File: src/rtl/qpu_exu_alu_lsu_agu_pkg.sv
// Shared widths, FSM encoding and captured-op payload for the QPU LSU sequencer.
package qpu_exu_alu_lsu_agu_pkg;

    localparam int unsigned QPU_XLEN    = 32;
    localparam int unsigned QPU_RDIDX_W = 5;

    typedef enum logic [2:0] {
        ST_IDLE = 3'd0,
        ST_ADDR = 3'd1,
        ST_CMD  = 3'd2,
        ST_RSP  = 3'd3,
        ST_WB   = 3'd4
    } lsu_state_e;

    // One dispatched load/store as held for the whole transaction.
    typedef struct packed {
        logic                   load;
        logic [QPU_XLEN-1:0]    rs1;
        logic [QPU_XLEN-1:0]    imm;
        logic [QPU_XLEN-1:0]    wdata;
        logic [QPU_RDIDX_W-1:0] rdidx;
    } lsu_op_t;

endpackage

File: src/rtl/qpu_exu_alu_lsu_agu.sv
// Single-outstanding load/store sequencer: borrows the ALU adder for the
// effective address, then runs one memory cmd/rsp and a write-back handshake.
// Optional alignment check: QPU_LSU_MISALIGN_CHK_EN.
module qpu_exu_alu_lsu_agu
    import qpu_exu_alu_lsu_agu_pkg::*;
#(
    parameter int unsigned XLEN    = QPU_XLEN,
    parameter int unsigned RDIDX_W = QPU_RDIDX_W
) (
    input  logic               clk,
    input  logic               rst_n,
    input  logic               i_valid,
    output logic               i_ready,
    input  logic               i_load,
    input  logic [XLEN-1:0]    i_rs1,
    input  logic [XLEN-1:0]    i_imm,
    input  logic [XLEN-1:0]    i_wdata,
    input  logic [RDIDX_W-1:0] i_rdidx,
    output logic               lsu_req_alu,
    output logic [XLEN-1:0]    lsu_req_alu_op1,
    output logic [XLEN-1:0]    lsu_req_alu_op2,
    input  logic [XLEN-1:0]    lsu_req_alu_res,
    output logic               cmd_valid,
    input  logic               cmd_ready,
    output logic               cmd_read,
    output logic [XLEN-1:0]    cmd_addr,
    output logic [XLEN-1:0]    cmd_wdata,
    input  logic               rsp_valid,
    output logic               rsp_ready,
    input  logic [XLEN-1:0]    rsp_rdata,
    input  logic               rsp_err,
    output logic               wbck_valid,
    input  logic               wbck_ready,
    output logic [XLEN-1:0]    wbck_wdat,
    output logic [RDIDX_W-1:0] wbck_rdidx,
    output logic               wbck_err,
    output logic               busy
);

    lsu_state_e         state_q, state_d;
    lsu_op_t            op_q, op_d;
    logic [XLEN-1:0]    addr_q, addr_d;
    logic [XLEN-1:0]    rdata_q, rdata_d;
    logic               err_q, err_d;

    logic               i_ready_q, i_ready_d;
    logic               busy_q, busy_d;
    logic               lsu_req_alu_q, lsu_req_alu_d;
    logic [XLEN-1:0]    lsu_req_alu_op1_q, lsu_req_alu_op1_d;
    logic [XLEN-1:0]    lsu_req_alu_op2_q, lsu_req_alu_op2_d;
    logic               cmd_valid_q, cmd_valid_d;
    logic               cmd_read_q, cmd_read_d;
    logic [XLEN-1:0]    cmd_addr_q, cmd_addr_d;
    logic [XLEN-1:0]    cmd_wdata_q, cmd_wdata_d;
    logic               rsp_ready_q, rsp_ready_d;
    logic               wbck_valid_q, wbck_valid_d;
    logic [XLEN-1:0]    wbck_wdat_q, wbck_wdat_d;
    logic [RDIDX_W-1:0] wbck_rdidx_q, wbck_rdidx_d;
    logic               wbck_err_q, wbck_err_d;

    // Next state, capture registers, and outputs decoded from the next state
    // so every port comes straight from a flop.
    always_comb begin
        state_d = state_q;
        op_d    = op_q;
        addr_d  = addr_q;
        rdata_d = rdata_q;
        err_d   = err_q;

        unique case (state_q)
            ST_IDLE: begin
                if (i_valid && i_ready_q) begin
                    op_d.load  = i_load;
                    op_d.rs1   = i_rs1;
                    op_d.imm   = i_imm;
                    op_d.wdata = i_wdata;
                    op_d.rdidx = i_rdidx;
                    rdata_d    = '0;
                    err_d      = 1'b0;
                    state_d    = ST_ADDR;
                end
            end
            ST_ADDR: begin
                addr_d = lsu_req_alu_res;
`ifdef QPU_LSU_MISALIGN_CHK_EN
                if (lsu_req_alu_res[1:0] != 2'b00) begin
                    err_d   = 1'b1;
                    rdata_d = '0;
                    state_d = ST_WB;
                end else begin
                    state_d = ST_CMD;
                end
`else
                state_d = ST_CMD;
`endif
            end
            ST_CMD: begin
                if (cmd_valid_q && cmd_ready) begin
                    state_d = ST_RSP;
                end
            end
            ST_RSP: begin
                if (rsp_valid) begin
                    rdata_d = op_q.load ? rsp_rdata : '0;
                    err_d   = rsp_err;
                    state_d = ST_WB;
                end
            end
            ST_WB: begin
                if (wbck_valid_q && wbck_ready) begin
                    state_d = ST_IDLE;
                end
            end
            default: state_d = ST_IDLE;
        endcase

        i_ready_d         = (state_d == ST_IDLE);
        busy_d            = (state_d != ST_IDLE);
        lsu_req_alu_d     = (state_d == ST_ADDR);
        lsu_req_alu_op1_d = (state_d == ST_ADDR) ? op_d.rs1 : '0;
        lsu_req_alu_op2_d = (state_d == ST_ADDR) ? op_d.imm : '0;
        cmd_valid_d       = (state_d == ST_CMD);
        cmd_read_d        = (state_d == ST_CMD) && op_d.load;
        cmd_addr_d        = (state_d == ST_CMD) ? addr_d : '0;
        cmd_wdata_d       = ((state_d == ST_CMD) && !op_d.load) ? op_d.wdata : '0;
        rsp_ready_d       = (state_d == ST_RSP);
        wbck_valid_d      = (state_d == ST_WB);
        wbck_wdat_d       = (state_d == ST_WB) ? rdata_d : '0;
        wbck_rdidx_d      = ((state_d == ST_WB) && op_d.load) ? op_d.rdidx : '0;
        wbck_err_d        = (state_d == ST_WB) && err_d;
    end

    // State register; async reset aborts any op in flight.
    always_ff @(posedge clk or negedge rst_n) begin
        if (!rst_n) begin
            state_q           <= ST_IDLE;
            op_q              <= '0;
            addr_q            <= '0;
            rdata_q           <= '0;
            err_q             <= 1'b0;
            i_ready_q         <= 1'b0;
            busy_q            <= 1'b0;
            lsu_req_alu_q     <= 1'b0;
            lsu_req_alu_op1_q <= '0;
            lsu_req_alu_op2_q <= '0;
            cmd_valid_q       <= 1'b0;
            cmd_read_q        <= 1'b0;
            cmd_addr_q        <= '0;
            cmd_wdata_q       <= '0;
            rsp_ready_q       <= 1'b0;
            wbck_valid_q      <= 1'b0;
            wbck_wdat_q       <= '0;
            wbck_rdidx_q      <= '0;
            wbck_err_q        <= 1'b0;
        end else begin
            state_q           <= state_d;
            op_q              <= op_d;
            addr_q            <= addr_d;
            rdata_q           <= rdata_d;
            err_q             <= err_d;
            i_ready_q         <= i_ready_d;
            busy_q            <= busy_d;
            lsu_req_alu_q     <= lsu_req_alu_d;
            lsu_req_alu_op1_q <= lsu_req_alu_op1_d;
            lsu_req_alu_op2_q <= lsu_req_alu_op2_d;
            cmd_valid_q       <= cmd_valid_d;
            cmd_read_q        <= cmd_read_d;
            cmd_addr_q        <= cmd_addr_d;
            cmd_wdata_q       <= cmd_wdata_d;
            rsp_ready_q       <= rsp_ready_d;
            wbck_valid_q      <= wbck_valid_d;
            wbck_wdat_q       <= wbck_wdat_d;
            wbck_rdidx_q      <= wbck_rdidx_d;
            wbck_err_q        <= wbck_err_d;
        end
    end

    assign i_ready         = i_ready_q;
    assign busy            = busy_q;
    assign lsu_req_alu     = lsu_req_alu_q;
    assign lsu_req_alu_op1 = lsu_req_alu_op1_q;
    assign lsu_req_alu_op2 = lsu_req_alu_op2_q;
    assign cmd_valid       = cmd_valid_q;
    assign cmd_read        = cmd_read_q;
    assign cmd_addr        = cmd_addr_q;
    assign cmd_wdata       = cmd_wdata_q;
    assign rsp_ready       = rsp_ready_q;
    assign wbck_valid      = wbck_valid_q;
    assign wbck_wdat       = wbck_wdat_q;
    assign wbck_rdidx      = wbck_rdidx_q;
    assign wbck_err        = wbck_err_q;

endmodule

File: config.mk
export PLATFORM = asap7
export DESIGN_NAME = qpu_exu_alu_lsu_agu
export DESIGN_NICKNAME = d
export VERILOG_FILES = /design/src/rtl/qpu_exu_alu_lsu_agu_pkg.sv /design/src/rtl/qpu_exu_alu_lsu_agu.sv
export SDC_FILE = /design/constraint.sdc
export NUM_CORES = 1
export LEC_CHECK = 0
export ABC_CLOCK_PERIOD_IN_PS = 310
export BUFFER_PORTS_ARGS = -buffer_cell BUFx2_ASAP7_75t_R
export CAP_MARGIN = 30
export CORE_ASPECT_RATIO = 1.25
export CORE_MARGIN = 1
export CORE_UTILIZATION = 50
export CORNER = TC
export CTS_CLUSTER_SIZE = 16
export DETAILED_ROUTE_END_ITERATION = 16
export GPL_TIMING_DRIVEN = 0
export PLACE_DENSITY = 0.77
export SETUP_SLACK_MARGIN = 40.0
export SLEW_MARGIN = 10
export SYNTH_ARGS = -nofsm -noshare
export SYNTH_HDL_FRONTEND = slang
export SYNTH_SLANG_ARGS = --single-unit
File: constraint.sdc
# times in ps, capacitances in fF
create_clock -name clk -period 310 [get_ports clk]
set_input_delay 31 -clock clk [delete_from_list [all_inputs] [get_ports clk]]
set_output_delay 31 -clock clk [all_outputs]
set_load 1 [all_outputs]
* Word-level counts from Yosys, hierarchy flattened
Index checks and enable logic that the tools add are counted.
Cells by class: equal/unequal tests 8, reduce and logical (&&, ||, !) cells 11, multiplexer cells 21
Operators by type and width (number):
- $mux 32 | 9
- $mux 102 | 2
- $pmux 32 s2 | 1
- $pmux 3 s5 | 1
- $eq 3x2->1 const B | 4
- $mux 3 | 4
- $logic_and 1x1->1 | 7
- $eq 3x1->1 const B | 2
- $eq 3x3->1 const B | 2
- $logic_not 3->1 | 2
- $mux 5 | 1
- $reduce_bool 3->1 | 1
- $mux 1 | 2
- $pmux 1 s2 | 1
- $logic_not 1->1 | 1
Storage, ports and cells: output and inout bits 173, logic and storage cells 63, register bits after elaboration 343, input bits 173

* Depth between registers and ports, before layout
word-level depth 6, mapped depth 6, gate-level depth less buffers 5

* Least setup slack after synthesis
Ideal clock, no wire load.
path type flip-flop to flip-flop, from register state_q[2], to register wbck_wdat_q[19], in the netlist wbck_wdat[19], slack 35.7 ps, clock period less this slack 274.3 ps, path buffers 2, data required time 291.5 ps, data arrival time 255.8 ps, stages on the path, launching flop included 7, cell sequence DFFASRHQNx1 INVx4 OR4x2 BUFx6f NAND2x2 BUFx6f AND2x4
On the way: longest elaborated chain between the ends 4, elaborated cells on any way between the ends 13, classes of those cells 5 x eq/ne; 7 x mux; 1 x reduce/logical
RTL lines:
- from (decl) | line qpu_exu_alu_lsu_agu.sv:40 | lsu_state_e state_q, state_d;
- from (signal assigned) | line qpu_exu_alu_lsu_agu.sv:156 | state_q <= state_d;
- $eq 3x3->1, or another cell as far along | line qpu_exu_alu_lsu_agu.sv:70 | unique case (state_q)
- $pmux 3 s5 * | line qpu_exu_alu_lsu_agu.sv:70
- net state_d[2] | line qpu_exu_alu_lsu_agu.sv:40
- $eq 3x3->1 * | line qpu_exu_alu_lsu_agu.sv:128 | wbck_wdat_d = (state_d == ST_WB) ? rdata_d : '0;
- $mux 32 * | line qpu_exu_alu_lsu_agu.sv:128
- net wbck_wdat_d[19] | line qpu_exu_alu_lsu_agu.sv:57 | logic [XLEN-1:0] wbck_wdat_q, wbck_wdat_d;
- to (signal assigned) | line qpu_exu_alu_lsu_agu.sv:172 | wbck_wdat_q <= wbck_wdat_d;
- to (decl) | line qpu_exu_alu_lsu_agu.sv:57
Mark *: on every way through the listed nets, which the timed path passes. The rest lies on a longest branch.

* Final worst setup path
from register state_q[0], to register wbck_wdat_q[27], in the netlist wbck_wdat[27]
On the way: longest elaborated chain between the ends 4, elaborated cells on any way between the ends 13, classes of those cells 5 x eq/ne; 7 x mux; 1 x reduce/logical
RTL lines (line):
- $eq 3x3->1, or another cell as far along | qpu_exu_alu_lsu_agu.sv:70
- $pmux 3 s5 | qpu_exu_alu_lsu_agu.sv:70
- $eq 3x3->1 | qpu_exu_alu_lsu_agu.sv:128
- $mux 32 * | qpu_exu_alu_lsu_agu.sv:128
- net wbck_wdat_d[27] | qpu_exu_alu_lsu_agu.sv:57
Marks and branches as above.

==> insert_results.sql <==
INSERT INTO impl_metrics (metric_group, metric, value, unit) VALUES
('die', 'core_area', '320.4', 'µm²'),
('clocking', 'clock_tree.root_cell', 'BUFx4_ASAP7_75t_R', ''),
('power', 'power.static_leakage', '212.7', 'nW'),
('final_layout', 'drive_above_1_share', '57.08', '%'),
('power', 'total_power', '4.037', 'mW'),
('die', 'initial_utilization', '50.45', '%'),
('routing', 'maxUsedRoutingLayer', 'M5', ''),
('critical_path', 'arrival', '354', 'ps'),
('grt', 'maximum_number_of_pins_on_one_net_before_global_route_repair', '92', ''),
('final_layout', 'final-seq-area', '105.4', 'µm²'),
('final_layout', 'nFillCells', '1168', ''),
('critical_path', 'crit_path_start_kind', 'register', ''),
('grt', 'globalRouteOverflowTotal', '0', ''),
('critical_path', 'worstPathCellList', 'BUFx3 -> OR4x2 -> BUFx6f -> NAND2x2 -> BUFx6f -> BUFx6f -> AND2x4', ''),
('timing', 'report.final.slew_viol_count', '0', ''),
('routing', 'wl_per_cell', '2.151', 'µm'),
('timing', 'final_critical_path_setup_slack', '29.33', 'ps'),
('synth', 'postSynthRegisterBits', '278', ''),
('die', 'floorplan.die.height', '22.10', 'µm'),
('status', 'outcome', 'finished, final reports clean', ''),
('placed_design', 'detailed_place.area', '204.6', 'µm²'),
('grt', 'grt_first_pass_wirelength', '6498', 'µm'),
('placed_design', 'dp_worst_setup_slack', '10.32', 'ps'),
('synth', 'average_instance_area_after_synthesis', '0.1686', 'µm²'),
('grt', 'grt_util_all_layers', '12.67', '%'),
('power', 'cellPowerDensity', '15780', 'nW/µm²'),
('timing', 'fin_worst_skew', '7.684', 'ps'),
('clocking', 'numClockSinks', '278', ''),
('clocking', 'cts_buffers', '34', ''),
('placed_design', 'gp_routability_congestion', '0.5643', ''),
('routing', 'wl_m2', '1307', 'µm'),
('routing', 'antenna_violating_nets_post_route', '0', ''),
('routing', 'drt_iter0_markers', '202', ''),
('final_layout', 'multi_input_comb_area', '41.16', 'µm²'),
('critical_path', 'critPathRequiredTime', '384', 'ps'),
('die', 'dieArea', '399.7', 'µm²'),
('synth', 'ys_seq_area_share', '65.19', '%'),
('job', 'drv.max_cap_violation_count', '0', ''),
('placed_design', 'dp_hpwl', '2530', 'µm'),
('timing', 'finalCriticalPeriod', '280.7', 'ps'),
('clocking', 'insertion_delay', '94', 'ps'),
('placed_design', 'count_of_port_buffers_added_during_placement', '345', ''),
('min_path', 'worst_hold_startpoint', 'i_rs1[21]', ''),
('routing', 'via_count', '13610', ''),
('routing', 'finalWirelength', '4879', 'µm'),
('routing', 'route.detailed.drc', '0', ''),
('final_layout', 'design.final.nets', '2275', ''),
('timing', 'finalCritPeriodShare', '90.54', '%'),
('synth', 'synth_cell_type_count', '30', ''),
('timing', 'setup-tns-final', '0', 'ps'),
('critical_path', 'timing.critical_path.to', 'wbck_wdat[27]', ''),
('critical_path', 'timing.rr.start', 'state_q[0]', ''),
('routing', 'route.detailed.vias_per_inst', '5.999', ''),
('placed_design', 'dpl.cell_count', '1732', ''),
('final_layout', 'share_of_the_core_filled_with_cells', '79.80', '%'),
('critical_path', 'critPathLaunch', 'state_q[0]', ''),
('timing', 'timing.hold.ws', '6.798', 'ps'),
('clocking', 'ctsLongestPathBuffers', '3', ''),
('critical_path', 'rr_endpoint', 'wbck_wdat[27]', ''),
('critical_path', 'critical_path_buf_inv_count', '4', ''),
('synth', 'synth-warning-count', '1', ''),
('timing', 'fmax', '3.563', 'GHz'),
('grt', 'grt_pass1_vias', '12590', ''),
('synth', 'syn_area', '161.6', 'µm²'),
('clocking', 'h-tree-depth', '2', ''),
('final_layout', 'final_design_area_no_fill', '255.7', 'µm²'),
('critical_path', 'timing.reg2reg.setup_slack', '29', 'ps'),
('routing', 'dr_wl_m4', '649', 'µm'),
('min_path', 'hold_path.class', 'in -> reg', ''),
('die', 'die-width', '18.08', 'µm'),
('critical_path', 'crit_path_max_incr_delay', '73', 'ps');
[cells in the mapped netlist, drive strengths merged]
| cell | instances | share of area, % |
|---|---|---|
| DFFASRHQN | 278 | 65 |
| INV | 211 | 5.7 |
| AND2 | 131 | 8.1 |
| BUF | 75 | 4.9 |
| OA21 | 71 | 4.5 |
| NOR2 | 63 | 3.4 |
| NAND2 | 42 | 2.3 |
| AO32 | 32 | 2.3 |
| OR2 | 31 | 1.7 |
| OA211 | 7 | 0.51 |
| OR3 | 4 | 0.22 |
| AND3 | 2 | 0.11 |
| OR4 | 2 | 0.14 |
| AND5 | 1 | 0.072 |
| AO211 | 1 | 0.14 |
| AO21 | 1 | 0.054 |
| AO22 | 1 | 0.081 |
| AOI21 | 1 | 0.072 |
| AOI22 | 1 | 0.090 |
| NOR3 | 1 | 0.18 |
| OAI21 | 1 | 0.072 |
| TIEHI | 1 | 0.027 |
| XOR2 | 1 | 0.099 |
[power breakdown]
group          switching [mW]  internal [mW]
clock                   0.379          0.497
sequential              0.150           1.30
combinational           0.746          0.966
total                    1.28           2.76
[worst register-to-register path, stage by stage, from the launching register on]
cell                     delay (ps)
DFFASRHQNx1_ASAP7_75t_R          73
BUFx3_ASAP7_75t_R                31
OR4x2_ASAP7_75t_R                46
BUFx6f_ASAP7_75t_R               22
NAND2x2_ASAP7_75t_R              22
BUFx6f_ASAP7_75t_R               27
BUFx6f_ASAP7_75t_R               20
AND2x4_ASAP7_75t_R               19
[final cells by class]
| class | instances | area share [%] |
|---|---|---|
| buffer | 75 | 4.350 |
| clock buffer | 53 | 3.204 |
| clock inverter | 1 | 0.1254 |
| inverter | 211 | 3.649 |
| multi-input combinational | 395 | 16.10 |
| sequential | 278 | 41.21 |
| tap | 148 | 1.688 |
| tie | 278 | 4.755 |
| timing repair buffer | 829 | 24.92 |
[cell usage in the layout (no fill, tap or decap), drive strengths merged]
master and n:
INV 211, NAND2 42, AO32 32, AND2 131, AO21 1, OAI21 1, AND5 1, TIEHI 278
XOR2 1, AOI21 1, AO211 1, OR2 31, DFFASRHQN 278, BUF 957, NOR3 1, OR3 4
AO22 1, OR4 3, OA211 7, OA21 71, CKINVDC 1, NOR2 63, AND3 2, AOI22 1
[worst min-delay path by stage]
| stage | slack, ps | to | cells after the start |
|---|---|---|---|
| 6_report | 7 | lsu_req_alu_op1[21] | 5 |
| 5_1_grt | 0.8 | rsp_ready | 4 |
| 4_1_cts | -11 | lsu_req_alu_op2[1] | 4 |
| 3_5_place_dp | 41 | lsu_req_alu_op1[20] | 1 |
| 3_3_place_gp | 55 | lsu_req_alu_op1[13] | 2 |
| 2_1_floorplan | 10 | addr_q[0] | 0 |
[logic make-up (layout without fill, tap and decap cells)]
family | Yosys count | in the layout | share of synthesized area [%]
simple gates | 277 | 278 | 16.25
xor+xnor | 1 | 1 | 0.09922
flops | 278 | 278 | 65.19
other cells | 1 | 278 | 0.02706
compound gates | 116 | 116 | 7.811
buf+inv | 286 | 1169 | 10.62
[timing repair]
item                                   in CTS  in global routing
pin swaps                                  26                 13
endpoints found under the hold margin     363                 83
gates cloned                                6                  9
setup buffers                              16                  6
setup endpoints to repair                 238                224
resized for setup                          78                 76
hold buffers                              362                 83
[sequential cells by signal (all words and copies together) (netlist names), 3 cells and up]
| signal | flops |
|---|---|
| addr_q | 32 |
| cmd_addr | 32 |
| rdata_q | 32 |
| op_q | 38 |
| wbck_rdidx | 5 |
| cmd_wdata | 32 |
| wbck_wdat | 32 |
| lsu_req_alu_op1 | 32 |
| lsu_req_alu_op2 | 32 |
| state_q | 3 |
[layer usage]
layer / vias to the layer above / global-route usage [%]
M7: - / 0
M6: 0 / 0
M5: 0 / 4.354
M4: 283 / 4.350
M3: 1307 / 28.49
M2: 7195 / 24.70
M1: 4820 / -
Note: power is estimated with default switching activity, not from simulation.
